**src/rtl/instr_memory_pkg.sv**
```systemverilog
// Shared constants and the default program image for the instruction memory.
package riscv_imem_pkg;

  localparam int unsigned IMEM_DEPTH = 64;
  localparam logic [31:0] NOP_WORD   = 32'h0000_0013;

  // Number of leading words in the default image that are not NOP fill.
  localparam int unsigned IMAGE_LEN  = 11;

  localparam logic [31:0] INSTR_ADD_X5   = 32'h0053_02b3;
  localparam logic [31:0] INSTR_ADDI_X5  = 32'h0051_0293;
  localparam logic [31:0] INSTR_LW_X5    = 32'h0000_a283;
  localparam logic [31:0] INSTR_SW_X5    = 32'h0050_a223;
  localparam logic [31:0] INSTR_BEQ_X5   = 32'h0052_8463;
  localparam logic [31:0] INSTR_NOP_5    = 32'h0000_0013;
  localparam logic [31:0] INSTR_JAL_X1   = 32'h0080_00ef;
  localparam logic [31:0] INSTR_NOP_7    = 32'h0000_0013;
  localparam logic [31:0] INSTR_JALR_X1  = 32'h0000_80e7;
  localparam logic [31:0] INSTR_LUI_X5   = 32'h0000_52b7;
  localparam logic [31:0] INSTR_AUIPC_X5 = 32'h0000_5297;

  // Image word for a given word index; anything past the program is NOP fill.
  function automatic logic [31:0] default_image(input int unsigned idx);
    logic [31:0] w;
    case (idx)
      0:       w = INSTR_ADD_X5;
      1:       w = INSTR_ADDI_X5;
      2:       w = INSTR_LW_X5;
      3:       w = INSTR_SW_X5;
      4:       w = INSTR_BEQ_X5;
      5:       w = INSTR_NOP_5;
      6:       w = INSTR_JAL_X1;
      7:       w = INSTR_NOP_7;
      8:       w = INSTR_JALR_X1;
      9:       w = INSTR_LUI_X5;
      10:      w = INSTR_AUIPC_X5;
      default: w = NOP_WORD;
    endcase
    return w;
  endfunction

endpackage

```
**src/rtl/instr_memory_fault_chk.sv**
```systemverilog
// Combinational fetch-address checker: alignment and range of a byte address.
module imem_fault_chk
  import riscv_imem_pkg::*;
#(
  parameter int unsigned DEPTH = IMEM_DEPTH
) (
  input  logic [31:0] addr,
  output logic        misaligned,
  output logic        out_of_range
);

  // Range compare is widened so the byte span cannot wrap for large depths.
  always_comb begin
    misaligned   = (addr[1:0] != 2'b00);
    out_of_range = (64'(addr) >= (64'(DEPTH) * 64'd4));
  end

endmodule

```
**src/rtl/instr_memory.sv**
```systemverilog
// Word-addressed instruction memory with combinational read and sticky fault flag.
// Optional program-load port enabled by defining IMEM_PROG_PORT_EN.
module instr_memory
  import riscv_imem_pkg::IMEM_DEPTH;
  import riscv_imem_pkg::IMAGE_LEN;
  import riscv_imem_pkg::default_image;
#(
  parameter int unsigned DEPTH    = IMEM_DEPTH,
  parameter logic [31:0] NOP_WORD = riscv_imem_pkg::NOP_WORD
) (
  input  logic        clk,
  input  logic        rst,
  input  logic [31:0] addr,
  output logic [31:0] data,
  output logic        misaligned,
  output logic        out_of_range,
  output logic        fault_sticky
`ifdef IMEM_PROG_PORT_EN
  ,
  input  logic        prog_we,
  input  logic [31:0] prog_addr,
  input  logic [31:0] prog_wdata
`endif
);

  localparam int unsigned AW = $clog2(DEPTH);

  logic [AW-1:0] idx;
  logic [31:0]   image_word;

  assign idx = addr[AW+1:2];

  imem_fault_chk #(
    .DEPTH (DEPTH)
  ) u_fault_chk (
    .addr         (addr),
    .misaligned   (misaligned),
    .out_of_range (out_of_range)
  );

  // Default image word at the fetch index, with the module's own fill word.
  always_comb begin
    image_word = NOP_WORD;
    if (32'(idx) < IMAGE_LEN) begin
      image_word = default_image(32'(idx));
    end
  end

`ifdef IMEM_PROG_PORT_EN
  // Storage is an overlay on the constant image: a per-word valid bit selects
  // the programmed word, so clearing the bits reloads the whole default image
  // in one edge and the power-up state already reads as the image.
  logic [DEPTH-1:0] written = '0;
  logic [31:0]      mem [DEPTH];
  logic [AW-1:0]    prog_idx;
  logic             prog_ok;

  always_comb begin
    prog_idx = prog_addr[AW+1:2];
    prog_ok  = (prog_addr[1:0] == 2'b00) &&
               (64'(prog_addr) < (64'(DEPTH) * 64'd4));
  end

  // Program-port write; reset wins and restores the default image.
  always_ff @(posedge clk) begin
    if (rst) begin
      written <= '0;
    end else if (prog_we && prog_ok) begin
      written[prog_idx] <= 1'b1;
      mem[prog_idx]     <= prog_wdata;
    end
  end

  // Combinational read: programmed word if present, else image, NOP when out of range.
  always_comb begin
    data = NOP_WORD;
    if (!out_of_range) begin
      data = written[idx] ? mem[idx] : image_word;
    end
  end
`else
  // Combinational read from the constant image; NOP when out of range.
  always_comb begin
    data = NOP_WORD;
    if (!out_of_range) begin
      data = image_word;
    end
  end
`endif

  // Sticky fault flag accumulates any faulting fetch until reset.
  always_ff @(posedge clk) begin
    if (rst) begin
      fault_sticky <= 1'b0;
    end else begin
      fault_sticky <= fault_sticky | misaligned | out_of_range;
    end
  end

endmodule

```
**config.mk**
```make
export PLATFORM = ihp-sg13g2
export DESIGN_NAME = instr_memory
export DESIGN_NICKNAME = d
export VERILOG_FILES = /design/src/rtl/instr_memory_pkg.sv /design/src/rtl/instr_memory_fault_chk.sv /design/src/rtl/instr_memory.sv
export SDC_FILE = /design/constraint.sdc
export NUM_CORES = 1
export LEC_CHECK = 0
export BUFFER_PORTS_ARGS = -buffer_cell sg13g2_buf_2
export CORE_AREA = 20 20 83 86
export DETAILED_ROUTE_END_ITERATION = 10
export DIE_AREA = 0 0 103 106
export GPL_TIMING_DRIVEN = 0
export PLACE_DENSITY = 0.55
export SETUP_SLACK_MARGIN = 0.5
export SKIP_CTS_REPAIR_TIMING = 1
export SYNTH_ARGS = -nofsm -noshare
export SYNTH_HDL_FRONTEND = slang
export SYNTH_SLANG_ARGS = --single-unit
```
**constraint.sdc**
```tcl
create_clock -name clk -period 1 [get_ports clk]
set_input_delay 0 -clock clk [delete_from_list [all_inputs] [get_ports clk]]
set_output_delay 0 -clock clk [all_outputs]
set_load 0.1 [all_outputs]
```
### Word level (Yosys, flattened, before mapping)

Memory sizes are Yosys's and may differ from the RTL's.
Cells that the tools add are included.

| word-level totals | value |
|---|---|
| input port bits | 34 |
| word-level logic and storage cells | 11 |
| bits in registers | 1 |
| output and inout port bits | 35 |
| memories kept | 1 |
| ROM bits | 272 |

| cells by class | value |
|---|---|
| bitwise operators | 2 |
| magnitude comparators | 2 |
| mux-type cells | 3 |
| reduce and logical (&&, ||, !) cells | 2 |

Memory list:

| name | words | bits a word | read ports | clocked after memory_dff | wr ports | line | RTL |
|---|---|---|---|---|---|---|---|
| (name not given) | 16 | 17 | 1 | 0 | 0 | instr_memory_pkg.sv:25 | `case (idx)` |

Operators by type and width:

| operator | count |
|---|---|
| $mux 32 | 3 |
| $ge 32x9->1 const B | 1 |
| $lt 6x4->1 const B | 1 |
| $logic_not 2->1 | 1 |
| $or 1x1->1 | 2 |
| $reduce_bool 2->1 | 1 |

### Longest topological paths before layout

Gate-level depths: netlist of run 1.

| depth | value |
|---|---|
| word-level depth | 4 |
| gate-level depth with buffers | 7 |

### Modules after synthesis

Synthesis of run 1 repeated with hierarchy kept, for this count alone.

| unflattened totals | value |
|---|---|
| cell total of the unflattened synthesis | 81 |
| area total of the unflattened synthesis | 827.3 µm² |

Modules (own cells, without submodules):

| module | times used | area each (µm²) | cells an instance |
|---|---|---|---|
| instr_memory | 1 | 685.8 | 72 |
| imem_fault_chk | 1 | 141.5 | 9 |

### Least setup slack after synthesis of run 1

No wires, ideal clock.

| timing | value |
|---|---|
| path type | input port to output port |
| from | in addr[30] |
| to | out data[14] |
| arrival | 2030 ps |
| setup slack | -1030 ps |
| path buffers | 2 |
| stages on the path | 6 |
| cell sequence | nor4_2 > nand4_1 > or4_1 > buf_4 > nor3_1 > buf_1 |

| between the ends | value |
|---|---|
| word-level cells in the longest chain between the ends | 2 |

Ends and longest elaborated chain:

| what | line | RTL |
|---|---|---|
| from (decl) | instr_memory.sv:13 | `input logic [31:0] addr,` |
| $ge 32x9->1 | instr_memory_fault_chk.sv:15 | `out_of_range = (64'(addr) >= (64'(DEPTH) * 64'd4));` |
| $mux 32 | instr_memory.sv:85 | `if (!out_of_range) begin` |
| to (decl) | instr_memory.sv:14 | `output logic [31:0] data,` |

Every way passes these cells.

### Final worst setup path of run 1

| timing | value |
|---|---|
| from | in addr[15] |
| to | out data[5] |

Same word-level chain as after synthesis.

==> out/qor.txt, run 1 <==
P per Cell Area: 145 nW/µm²
Crit path kind: in -> out
Antenna violations before repair: 0
Mean post-synth cell area: 10.8 µm²
Die X: 103 µm
P&R area growth vs syn: 167%
Largest family of logic cells by synthesized area: simple AND/OR/NAND/NOR gates
Top post-synthesis cells by area: buf_1 (19%), nor4_2 (8.0%), a21o_1 (6.2%)
Yosys reg bits: 1
Synth warn: 1
Sequential power: 0.0570 mW
Clock latency on the worst-skew pair: 0 ns
Area leader, netlist: buf_1
Vias per inst: 4.48
CP max stage delay: 0.21 ns
Pwr top: combinational logic
Post-synthesis mux area share: 2.21%
DRC errors left: 0
Final worst path period share: 119%
Top flop regs: fault_sticky: 1 flops
Min-delay worst type: in -> reg
I/O pins: 69
Post-layout min period: 1.19 ns
Fraction of layout cells with a size suffix above 1: 54.1%
Slew margin rel.: 91.2%
Tapcell count: 0
Final Hold Viols: 0
Skew final: 0 ns
Achievable frequency: 840 MHz
Clk pin slew, worst setup/hold paths: 0 ns
Cell Int Power: 0.136 mW
First-pass GRT wire length: 4.93 mm
Worst Path Required: 1.00 ns
Diode count: 0
DRT iter0 DRCs: 18
Critical Path Slowest Stage Cell: or4_1
Commonest non-fill, non-tap cells in the layout: buf_2 (32), buf_1 (29), buf_8 (22), tielo (13), buf_16 (8)
Rows: 16
Top reg by flops: fault_sticky
Placed insts: 146
Top FF cell, synth: dfrbpq_1
Final setup viols: 17
Power Total: 0.317 mW
Max-fanout violation count: 0
Vias in the first global route: 725
Effective utilization at floorplan: 21.7%
Worst path arrival time: 1.19 ns
Critical path startpoint category: input pin
Via count: 704
Most common cell after layout, fill and taps aside: buf_2
Final #Nets: 193
Proportion of synthesized chip area in sequential cells: 5.97%
Post-route ant nets: 0
P_comb: 0.260 mW
Cells after Synth: 76
Failing checks: setup timing
Worst path cell trace: buf_2 > nor4_2 > nand4_1 > or4_1 > buf_8 > buf_16 > buf_16 > buf_2 > buf_1 > a21oi_2 > buf_8
Fin. max-slew vios: 0
Largest net degree at the start of global routing: 9
Final Non-Filler Cells: 157
Final global-route overflow total: 0
Worst setup margin: -0.191 ns
Switching share of power: 57.1%
Net Switching: 0.181 mW
Cell variety after synth: 25
TritonRoute pass-1 iters: 3
Maxcap violations: 0
Die area: 10900 µm²
Largest fanout on the critical path: 6
Comb power frac: 82.0%
Outcome: finished with violations
Worst slack, placed: -0.327 ns
Routed len/inst: 26.0 µm
RSZ-0062 raised after global routing: true
Post-DP HPWL: 3.16 mm
Worst-Margin Slew: 0.221 ns
Leak Pwr: 130 nW
Post-synthesis compound-gate area fraction: 15.7%
Reg power frac: 18.0%
DRT Wirelength: 4.09 mm
Share of the synthesized area in the top cell type: 19.5%
Height of the die: 106 µm
Maximum VDD drop: 0.000763 V
GRT Total Usage: 4.15%
Synth Cell Area: 820 µm²
Core ar.: 3770 µm²
Crit end category: output pin
Max FFs per register: 1
PortBufs: 51
Routability Congestion: 0.551
XOR/XNOR share of the synthesized area: 1.77%
Simple-Gate Fraction of Synth Area: 44.5%
routing by layer:
layer / up-vias / GRT usage (%) / wire length, µm
Metal4: 0 / 0 / 0
Metal1: 392 / - / -
Metal3: 0 / 6.75 / 1700
Metal2: 312 / 10.4 / 2380
Metal5: - / 0 / 0
cells in the mapped netlist, types with 2 or more instances:
| master | instances |
|---|---|
| a21o_1 | 4 |
| a21oi_1 | 4 |
| buf_1 | 22 |
| inv_1 | 2 |
| nand2_1 | 4 |
| nand2b_1 | 4 |
| nand3b_1 | 2 |
| nor2_1 | 5 |
| nor2b_1 | 2 |
| nor3_1 | 2 |
| nor3_2 | 3 |
| nor4_1 | 4 |
| nor4_2 | 3 |
| o21ai_1 | 3 |
| or2_1 | 2 |
kinds of logic (layout without fill, tap and decap cells):
group,Yosys count,count (layout)
compound gates,12,12
xor+xnor,1,1
buf+inv,26,93
flops,1,1
mux,1,1
other cells,2,16
simple gates,33,33
path summary, 6_finish.rpt:
path | cells after the start | slack (ns) | end | startpoint
worst min register to register | 2 | 0.32 | fault_sticky$_SDFF_PP0_ | fault_sticky$_SDFF_PP0_
worst max-delay path | 11 | -0.19 | data[5] | addr[15]
worst min-delay path | 2 | 0.12 | fault_sticky$_SDFF_PP0_ | rst
worst max register to register | 2 | 0.59 | fault_sticky$_SDFF_PP0_ | fault_sticky$_SDFF_PP0_
through the flow:
step / util (%) / setup TNS [ns] / cell area, µm² / hold slack, ns
after floorplan: - / -3.66 / 1010 / 0.0527
after global placement: 39.0 / -0.930 / 1470 / 0.116
after detailed placement: 40.0 / -2.52 / 1510 / 0.118
after CTS: 40.0 / -2.54 / 1510 / 0.118
after global routing: 57.9 / -3.30 / 2190 / 0.122
final: 57.9 / -1.91 / 2190 / 0.117
critical path, delay by kind of cell:
kind                   cells  cell delay [ns]
AOI/OAI and AO/OA          1             0.08
buffers and inverters      7             0.57
and+or+nand+nor            3             0.52
area by class of cell:
| type | instances | area [µm²] |
|---|---|---|
| fill | 199 | 1590 |
| buffer | 24 | 278 |
| sequential | 1 | 50.8 |
| tie | 16 | 116 |
| inverter | 2 | 16.3 |
| timing repair buffer | 67 | 1100 |
| multi-input combinational | 47 | 621 |
power by group through the flow:
stage | sequential, mW | combinational [mW] | clock (mW)
floorplan | 0.0638 | 0.170 | 0
global placement | 0.0568 | 0.227 | 0
detailed placement | 0.0569 | 0.233 | 0
CTS | 0.0569 | 0.233 | 0
global route | 0.0571 | 0.274 | 0
Note: power is estimated with default switching activity, not from simulation.
==> inputs of run 2 (changes only) <==
- PLACE_DENSITY: 0.55 -> 0.56
- SYNTH_HIERARCHICAL: not set -> 1
==> run 2 against run 1 <==
The flow still finishes with violations (setup timing). Combinational power about the same. Critical path type unchanged. First-iteration DRC count increased by 120%. Core utilization shrank 2.7 points. Synthesized area is 0.88% higher. Maximum frequency fell by 6.3%. Register-to-register slack about the same. Critical endpoint is now data[22]. Synthesized cell count rose by 6.6%. Hold slack gained 0.0016 ns. Via count grew 9.4%.
==> out/qor.txt, run 2 <==
Die X: 103 µm (unchanged)
Routability Congestion: 0.604 (was 0.551)
Maxcap violations: 0 (unchanged)
Crit end category: output pin (unchanged)
Routed len/inst: 22.7 µm (was 26.0 µm)
Largest net degree at the start of global routing: 9 (unchanged)
Worst r2r dst: fault_sticky$_SDFF_PP0_ (unchanged)
Worst path arrival time: 1.27 ns (was 1.19 ns)
Crit path kind: in -> out (unchanged)
Post-DP HPWL: 3.17 mm (was 3.16 mm)
Net Switching: 0.182 mW (was 0.181 mW)
Synth warn: 4 (was 1)
Antenna violations before repair: 0 (unchanged)
Outcome: finished with violations (unchanged)
GRT Total Usage: 4.28% (was 4.15%)
Fin. max-slew vios: 0 (unchanged)
Cells after Synth: 81 (was 76)
Via count: 770 (was 704)
Worst-Margin Slew: 0.219 ns (was 0.221 ns)
Clock latency on the worst-skew pair: 0 ns (about the same)
Max-fanout violation count: 0 (unchanged)
Reg power frac: 17.8% (was 18.0%)
Critical path startpoint category: input pin (unchanged)
Skew final: 0 ns (unchanged)
Hold Slack: 0.118 ns (was 0.117 ns)
Effective utilization at floorplan: 21.9% (was 21.7%)
P&R area growth vs syn: 152% (was 167%)
Hold_sp: rst (unchanged)
Post-route ant nets: 0 (unchanged)
Slew margin rel.: 91.3% (was 91.2%)
Achievable frequency: 787 MHz (was 840 MHz)
Comb power frac: 82.1% (was 82.0%)
Top-count cell post-synth: buf_1 (unchanged)
RSZ-0062 raised after global routing: true (unchanged)
Commonest non-fill, non-tap cells in the layout: buf_2 (38), buf_1 (28), buf_8 (21), tielo (13), nor4_2 (7) (was buf_2 (32), buf_1 (29), buf_8 (22), tielo (13), buf_16 (8))
Final worst path period share: 127% (was 119%)
P per Cell Area: 151 nW/µm² (was 145 nW/µm²)
Final global-route overflow total: 0 (unchanged)
Die area: 10900 µm² (unchanged)
Fraction of layout cells with a size suffix above 1: 49.4% (was 54.1%)
Pwr top: combinational logic (unchanged)
Area leader, netlist: buf_1 (unchanged)
Top flop regs: fault_sticky: 1 flops (unchanged)
DRC errors left: 0 (unchanged)
Final #Nets: 200 (was 193)
Final Non-Filler Cells: 164 (was 157)
Vias in the first global route: 771 (was 725)
Diode count: 0 (unchanged)
Sequential power: 0.0560 mW (was 0.0570 mW)
Final setup viols: 17 (unchanged)
I/O pins: 69 (unchanged)
Min-delay worst type: in -> reg (unchanged)
Maximum VDD drop: 0.00125 V (was 0.000763 V)
Clk pin slew, worst setup/hold paths: 0 ns (about the same)
Final core utilization: 55.2% (was 57.9%)
P_comb: 0.258 mW (was 0.260 mW)
Fill cell count: 220 (was 199)
Max FFs per register: 1 (unchanged)
Proportion of synthesized chip area in sequential cells: 5.92% (was 5.97%)
Reg2Reg Depth: 2 (unchanged)
Vias per inst: 4.70 (was 4.48)
Top FF cell, synth: dfrbpq_1 (unchanged)
Share of the synthesized area in the top cell type: 16.7% (was 19.5%)
PortBufs: 52 (was 51)
Core ar.: 3770 µm² (unchanged)
Commonest cells in the netlist: buf_1 (19), nor2_1 (6), nor3_1 (6), a21oi_1 (5), nor4_2 (5) (was buf_1 (22), nor2_1 (5))
Leak Pwr: 131 nW (was 130 nW)
Mean post-synth cell area: 10.2 µm² (was 10.8 µm²)
Placed insts: 152 (was 146)
Hold Path Depth: 2 (unchanged)
Tapcell count: 0 (unchanged)
TritonRoute pass-1 iters: 4 (was 3)
Switching share of power: 58.0% (was 57.1%)
DRT iter0 DRCs: 40 (was 18)
Reg2Reg Launch Point: fault_sticky$_SDFF_PP0_ (unchanged)
Height of the die: 106 µm (unchanged)
Failing checks: setup timing (unchanged)
Cell Int Power: 0.132 mW (was 0.136 mW)
Top reg by flops: fault_sticky (unchanged)
Worst reg-to-reg setup slack: 0.59 ns (about the same)
Rows: 16 (unchanged)
Most common cell after layout, fill and taps aside: buf_2 (unchanged)
Largest fanout on the critical path: 5 (was 6)
First-pass GRT wire length: 5.22 mm (was 4.93 mm)
Post-layout min period: 1.27 ns (was 1.19 ns)
DRT Wirelength: 3.73 mm (was 4.09 mm)
Synth Cell Area: 827 µm² (was 820 µm²)
Cell variety after synth: 26 (was 25)
Top post-synthesis cells by area: buf_1 (17%), nor4_2 (13%), nor3_1 (6.6%) (was buf_1 (19%), nor4_2 (8.0%), a21o_1 (6.2%))
Yosys reg bits: 1 (unchanged)
Worst Path Required: 1.00 ns (about the same)
Worst Hold End: fault_sticky$_SDFF_PP0_ (unchanged)
Worst setup margin: -0.271 ns (was -0.191 ns)
Final Hold Viols: 0 (unchanged)
-- run 2: cell count changes in the layout (fill, tap and decap cells not counted), moves of 3 or more --
cell     change
buf_2        +6
nor2b_1      +4
a21o_1       -3
a21oi_1      +3
buf_16       -3
inv_1        +3
-- run 2: final cells by class --
class                   instances  area (µm²)  share of cell area [%]
repair buffers                 69        1030                    49.5
plain buffers                  23         238                    11.4
multi-input cells              51         628                    30.1
flip-flops and latches          1        49.0                    2.35
inverters                       4        21.8                    1.04
tie cells                      16         116                    5.57
-- run 2: critical path, cell delays in order --
cell     delay [ns]
buf_16         0.06
nor4_2         0.14
and4_1         0.18
nand3_1        0.10
or3_1          0.20
buf_8          0.09
buf_16         0.07
buf_2          0.08
nor3_2         0.14
buf_8          0.12
buf_16         0.08
-- run 2: cells by family (layout without fill, tap and decap cells) --
| logic type | Yosys count | after routing | share of synthesized area (%) |
|---|---|---|---|
| simple gates | 38 | 38 | 50.4 |
| flops | 1 | 1 | 5.92 |
| xor+xnor | 1 | 1 | 1.75 |
| compound gates | 12 | 12 | 14.0 |
| other cells | 2 | 16 | 1.75 |
| buf+inv | 27 | 96 | 26.1 |
-- run 2: metal layers --
layer | track usage, % | wire length, µm | vias up
Metal2 | 10.5 | 1990 | 343
Metal5 | 0 | 0 | -
Metal4 | 0 | 55 | 0
Metal1 | - | - | 412
Metal3 | 7.11 | 1690 | 15
-- run 2: worst max path at each step --
stage	start	to	slack (ns)	cells past startpoint
2_1_floorplan	addr[8]	data[14]	-1.44	7
4_1_cts	addr[8]	data[14]	-0.54	10
3_5_place_dp	addr[8]	data[14]	-0.54	10
6_report	addr[22]	data[22]	-0.27	11
5_1_grt	addr[22]	data[12]	-0.40	10
3_3_place_gp	addr[8]	data[14]	-0.37	9
-- run 2: power groups by stage --
| stage | logic, mW | clock network (mW) | registers (mW) |
|---|---|---|---|
| 5_1_grt | 0.273 | 0 | 0.0560 |
| 2_1_floorplan | 0.173 | 0 | 0.0626 |
| 3_3_place_gp | 0.235 | 0 | 0.0557 |
| 3_5_place_dp | 0.240 | 0 | 0.0558 |
| 4_1_cts | 0.241 | 0 | 0.0558 |
-- run 2: stage by stage --
stage | TNS [ns] | cell area [µm²] | power (mW) | setup WS [ns]
after detailed placement | -5.05 | 1520 | 0.296 | -0.536
after CTS | -5.08 | 1520 | 0.297 | -0.537
final | -3.05 | 2080 | 0.314 | -0.271
after global placement | -3.38 | 1480 | 0.290 | -0.366
after floorplan | -18.60 | 1010 | 0.236 | -1.44
after global routing | -5.12 | 2080 | 0.329 | -0.399
==> inputs of run 3 (changes only) <==
- RECOVER_POWER: not set -> 25
==> run 3 against run 2 <==
The flow still finishes with violations (setup timing). Clock skew unchanged. Final cell count did not move. Wire length barely moved. Flip-flop and latch count is the same. Combinational power about the same. Largest power group unchanged. Core utilization about the same. First-iteration DRC count fell by 5.0%. Maximum frequency about the same. Sequential share of layout area about the same. Highest routed layer unchanged.
==> out/qor.txt, run 3 (synthesized netlist as in run 2, its figures left out) <==
Pwr top: combinational logic (unchanged)
Worst slack, placed: -0.536 ns (unchanged)
CP startpoint: addr[22] (unchanged)
Final #Nets: 200 (unchanged)
Slew margin rel.: 83.2% (was 91.3%)
Maximum VDD drop: 0.00125 V (about the same)
Worst path arrival time: 1.27 ns (about the same)
Routability Congestion: 0.604 (unchanged)
P per Cell Area: 150 nW/µm² (was 151 nW/µm²)
Final global-route overflow total: 0 (unchanged)
Die area: 10900 µm² (unchanged)
Power Total: 0.313 mW (was 0.314 mW)
Hold Slack: 0.118 ns (about the same)
Fill cell count: 220 (unchanged)
Die X: 103 µm (unchanged)
Final Cell Area: 2080 µm² (about the same)
Net Switching: 0.182 mW (about the same)
Final Hold Viols: 0 (unchanged)
Metal2 GRT Util: 10.5% (unchanged)
Cell Int Power: 0.131 mW (was 0.132 mW)
Fraction of layout cells with a size suffix above 1: 48.8% (was 49.4%)
Most common cell after layout, fill and taps aside: buf_2 (unchanged)
Post-layout min period: 1.27 ns (about the same)
Reg2Reg Launch Point: fault_sticky$_SDFF_PP0_ (unchanged)
Via count: 768 (was 770)
Diode count: 0 (unchanged)
Commonest non-fill, non-tap cells in the layout: buf_2 (37), buf_1 (29), buf_8 (21), tielo (13), nor4_2 (7) (was buf_2 (38), buf_1 (28), buf_8 (21), tielo (13), nor4_2 (7))
Metal3 Usage GRT: 7.11% (unchanged)
Worst Path Required: 1.00 ns (about the same)
Height of the die: 106 µm (unchanged)
Tapcell count: 0 (unchanged)
Max-fanout violation count: 0 (unchanged)
Top flop regs: fault_sticky: 1 flops (unchanged)
Comb power frac: 82.1% (about the same)
Crit path kind: in -> out (unchanged)
Final worst path period share: 127% (about the same)
Routed len/inst: 22.7 µm (about the same)
Final setup viols: 17 (unchanged)
Crit end category: output pin (unchanged)
Rows: 16 (unchanged)
TritonRoute pass-1 iters: 4 (unchanged)
Effective utilization at floorplan: 21.9% (unchanged)
Worst setup margin: -0.271 ns (about the same)
Maxcap violations: 0 (unchanged)
PortBufs: 52 (unchanged)
P_comb: 0.257 mW (was 0.258 mW)
Max FFs per register: 1 (unchanged)
I/O pins: 69 (unchanged)
Worst-Margin Slew: 0.422 ns (was 0.219 ns)
Largest fanout on the critical path: 5 (unchanged)
Clock latency on the worst-skew pair: 0 ns (about the same)
GRT Total Usage: 4.28% (unchanged)
Largest net degree at the start of global routing: 9 (unchanged)
Antenna violations before repair: 0 (unchanged)
Vias in the first global route: 771 (unchanged)
Switching share of power: 58.0% (about the same)
Global Route Metal4 Usage: 0% (unchanged)
DRC errors left: 0 (unchanged)
Most Crowded Layer GR: Metal2 (unchanged)
Sequential power: 0.0560 mW (about the same)
Post-route ant nets: 0 (unchanged)
Outcome: finished with violations (unchanged)
Critical path startpoint category: input pin (unchanged)
DRT iter0 DRCs: 38 (was 40)
Min-delay worst type: in -> reg (unchanged)
P&R area growth vs syn: 152% (about the same)
RSZ-0062 raised after global routing: true (unchanged)
Hold_sp: rst (unchanged)
First-pass GRT wire length: 5.22 mm (unchanged)
Reg power frac: 17.9% (was 17.8%)
Core ar.: 3770 µm² (unchanged)
Achievable frequency: 787 MHz (about the same)
Post-DP HPWL: 3.17 mm (unchanged)
Fin. max-slew vios: 0 (unchanged)
Clk pin slew, worst setup/hold paths: 0 ns (about the same)
Placed inst area: 1520 µm² (unchanged)
Skew final: 0 ns (unchanged)
Top reg by flops: fault_sticky (unchanged)
Failing checks: setup timing (unchanged)
Leak Pwr: 131 nW (about the same)
DRT Wirelength: 3.72 mm (was 3.73 mm)
Vias per inst: 4.68 (was 4.70)
run 3: changes by cell type in the layout (fill, tap and decap cells not counted):
cell,previous run,this run
buf_1,28,29
buf_2,38,37
run 3: area by class of cell:
cell class | instances | area, µm² | area share (%)
plain buffers | 23 | 238 | 11.4
inverters | 4 | 21.8 | 1.05
multi-input cells | 51 | 628 | 30.1
flip-flops and latches | 1 | 49.0 | 2.35
tie cells | 16 | 116 | 5.57
repair buffers | 69 | 1030 | 49.5
run 3: worst paths after layout:
kind	endpoint	slack (ns)	depth (start not counted)
max	data[22]	-0.27	11
min	fault_sticky$_SDFF_PP0_	0.12	2
max reg2reg	fault_sticky$_SDFF_PP0_	0.59	2
min reg2reg	fault_sticky$_SDFF_PP0_	0.32	2
run 3: per-stage QoR:
stage | utilization [%] | setup TNS, ns | std cells
floorplan | - | -18.60 | 95
global placement | 39.2 | -3.38 | 147
detailed placement | 40.1 | -5.05 | 152
CTS | 40.1 | -5.08 | 152
global route | 55.2 | -5.12 | 164
finish | 55.2 | -3.05 | 164
run 3: critical path: stages:
cell	delay [ns]
buf_16	0.06
nor4_2	0.14
and4_1	0.18
nand3_1	0.10
or3_1	0.20
buf_8	0.09
buf_16	0.07
buf_2	0.08
nor3_2	0.14
buf_8	0.12
buf_16	0.08
run 3: power groups by stage:
stage	logic, mW	registers (mW)	clock network [mW]
after global routing	0.272	0.0560	0
after CTS	0.241	0.0558	0
after detailed placement	0.240	0.0558	0
after global placement	0.235	0.0557	0
after floorplan	0.173	0.0626	0
run 3: layer usage:
metal   wire length [µm]  vias up
Metal5                 0        -
Metal2              1990      341
Metal1                 -      412
Metal3              1680       15
Metal4                57        0
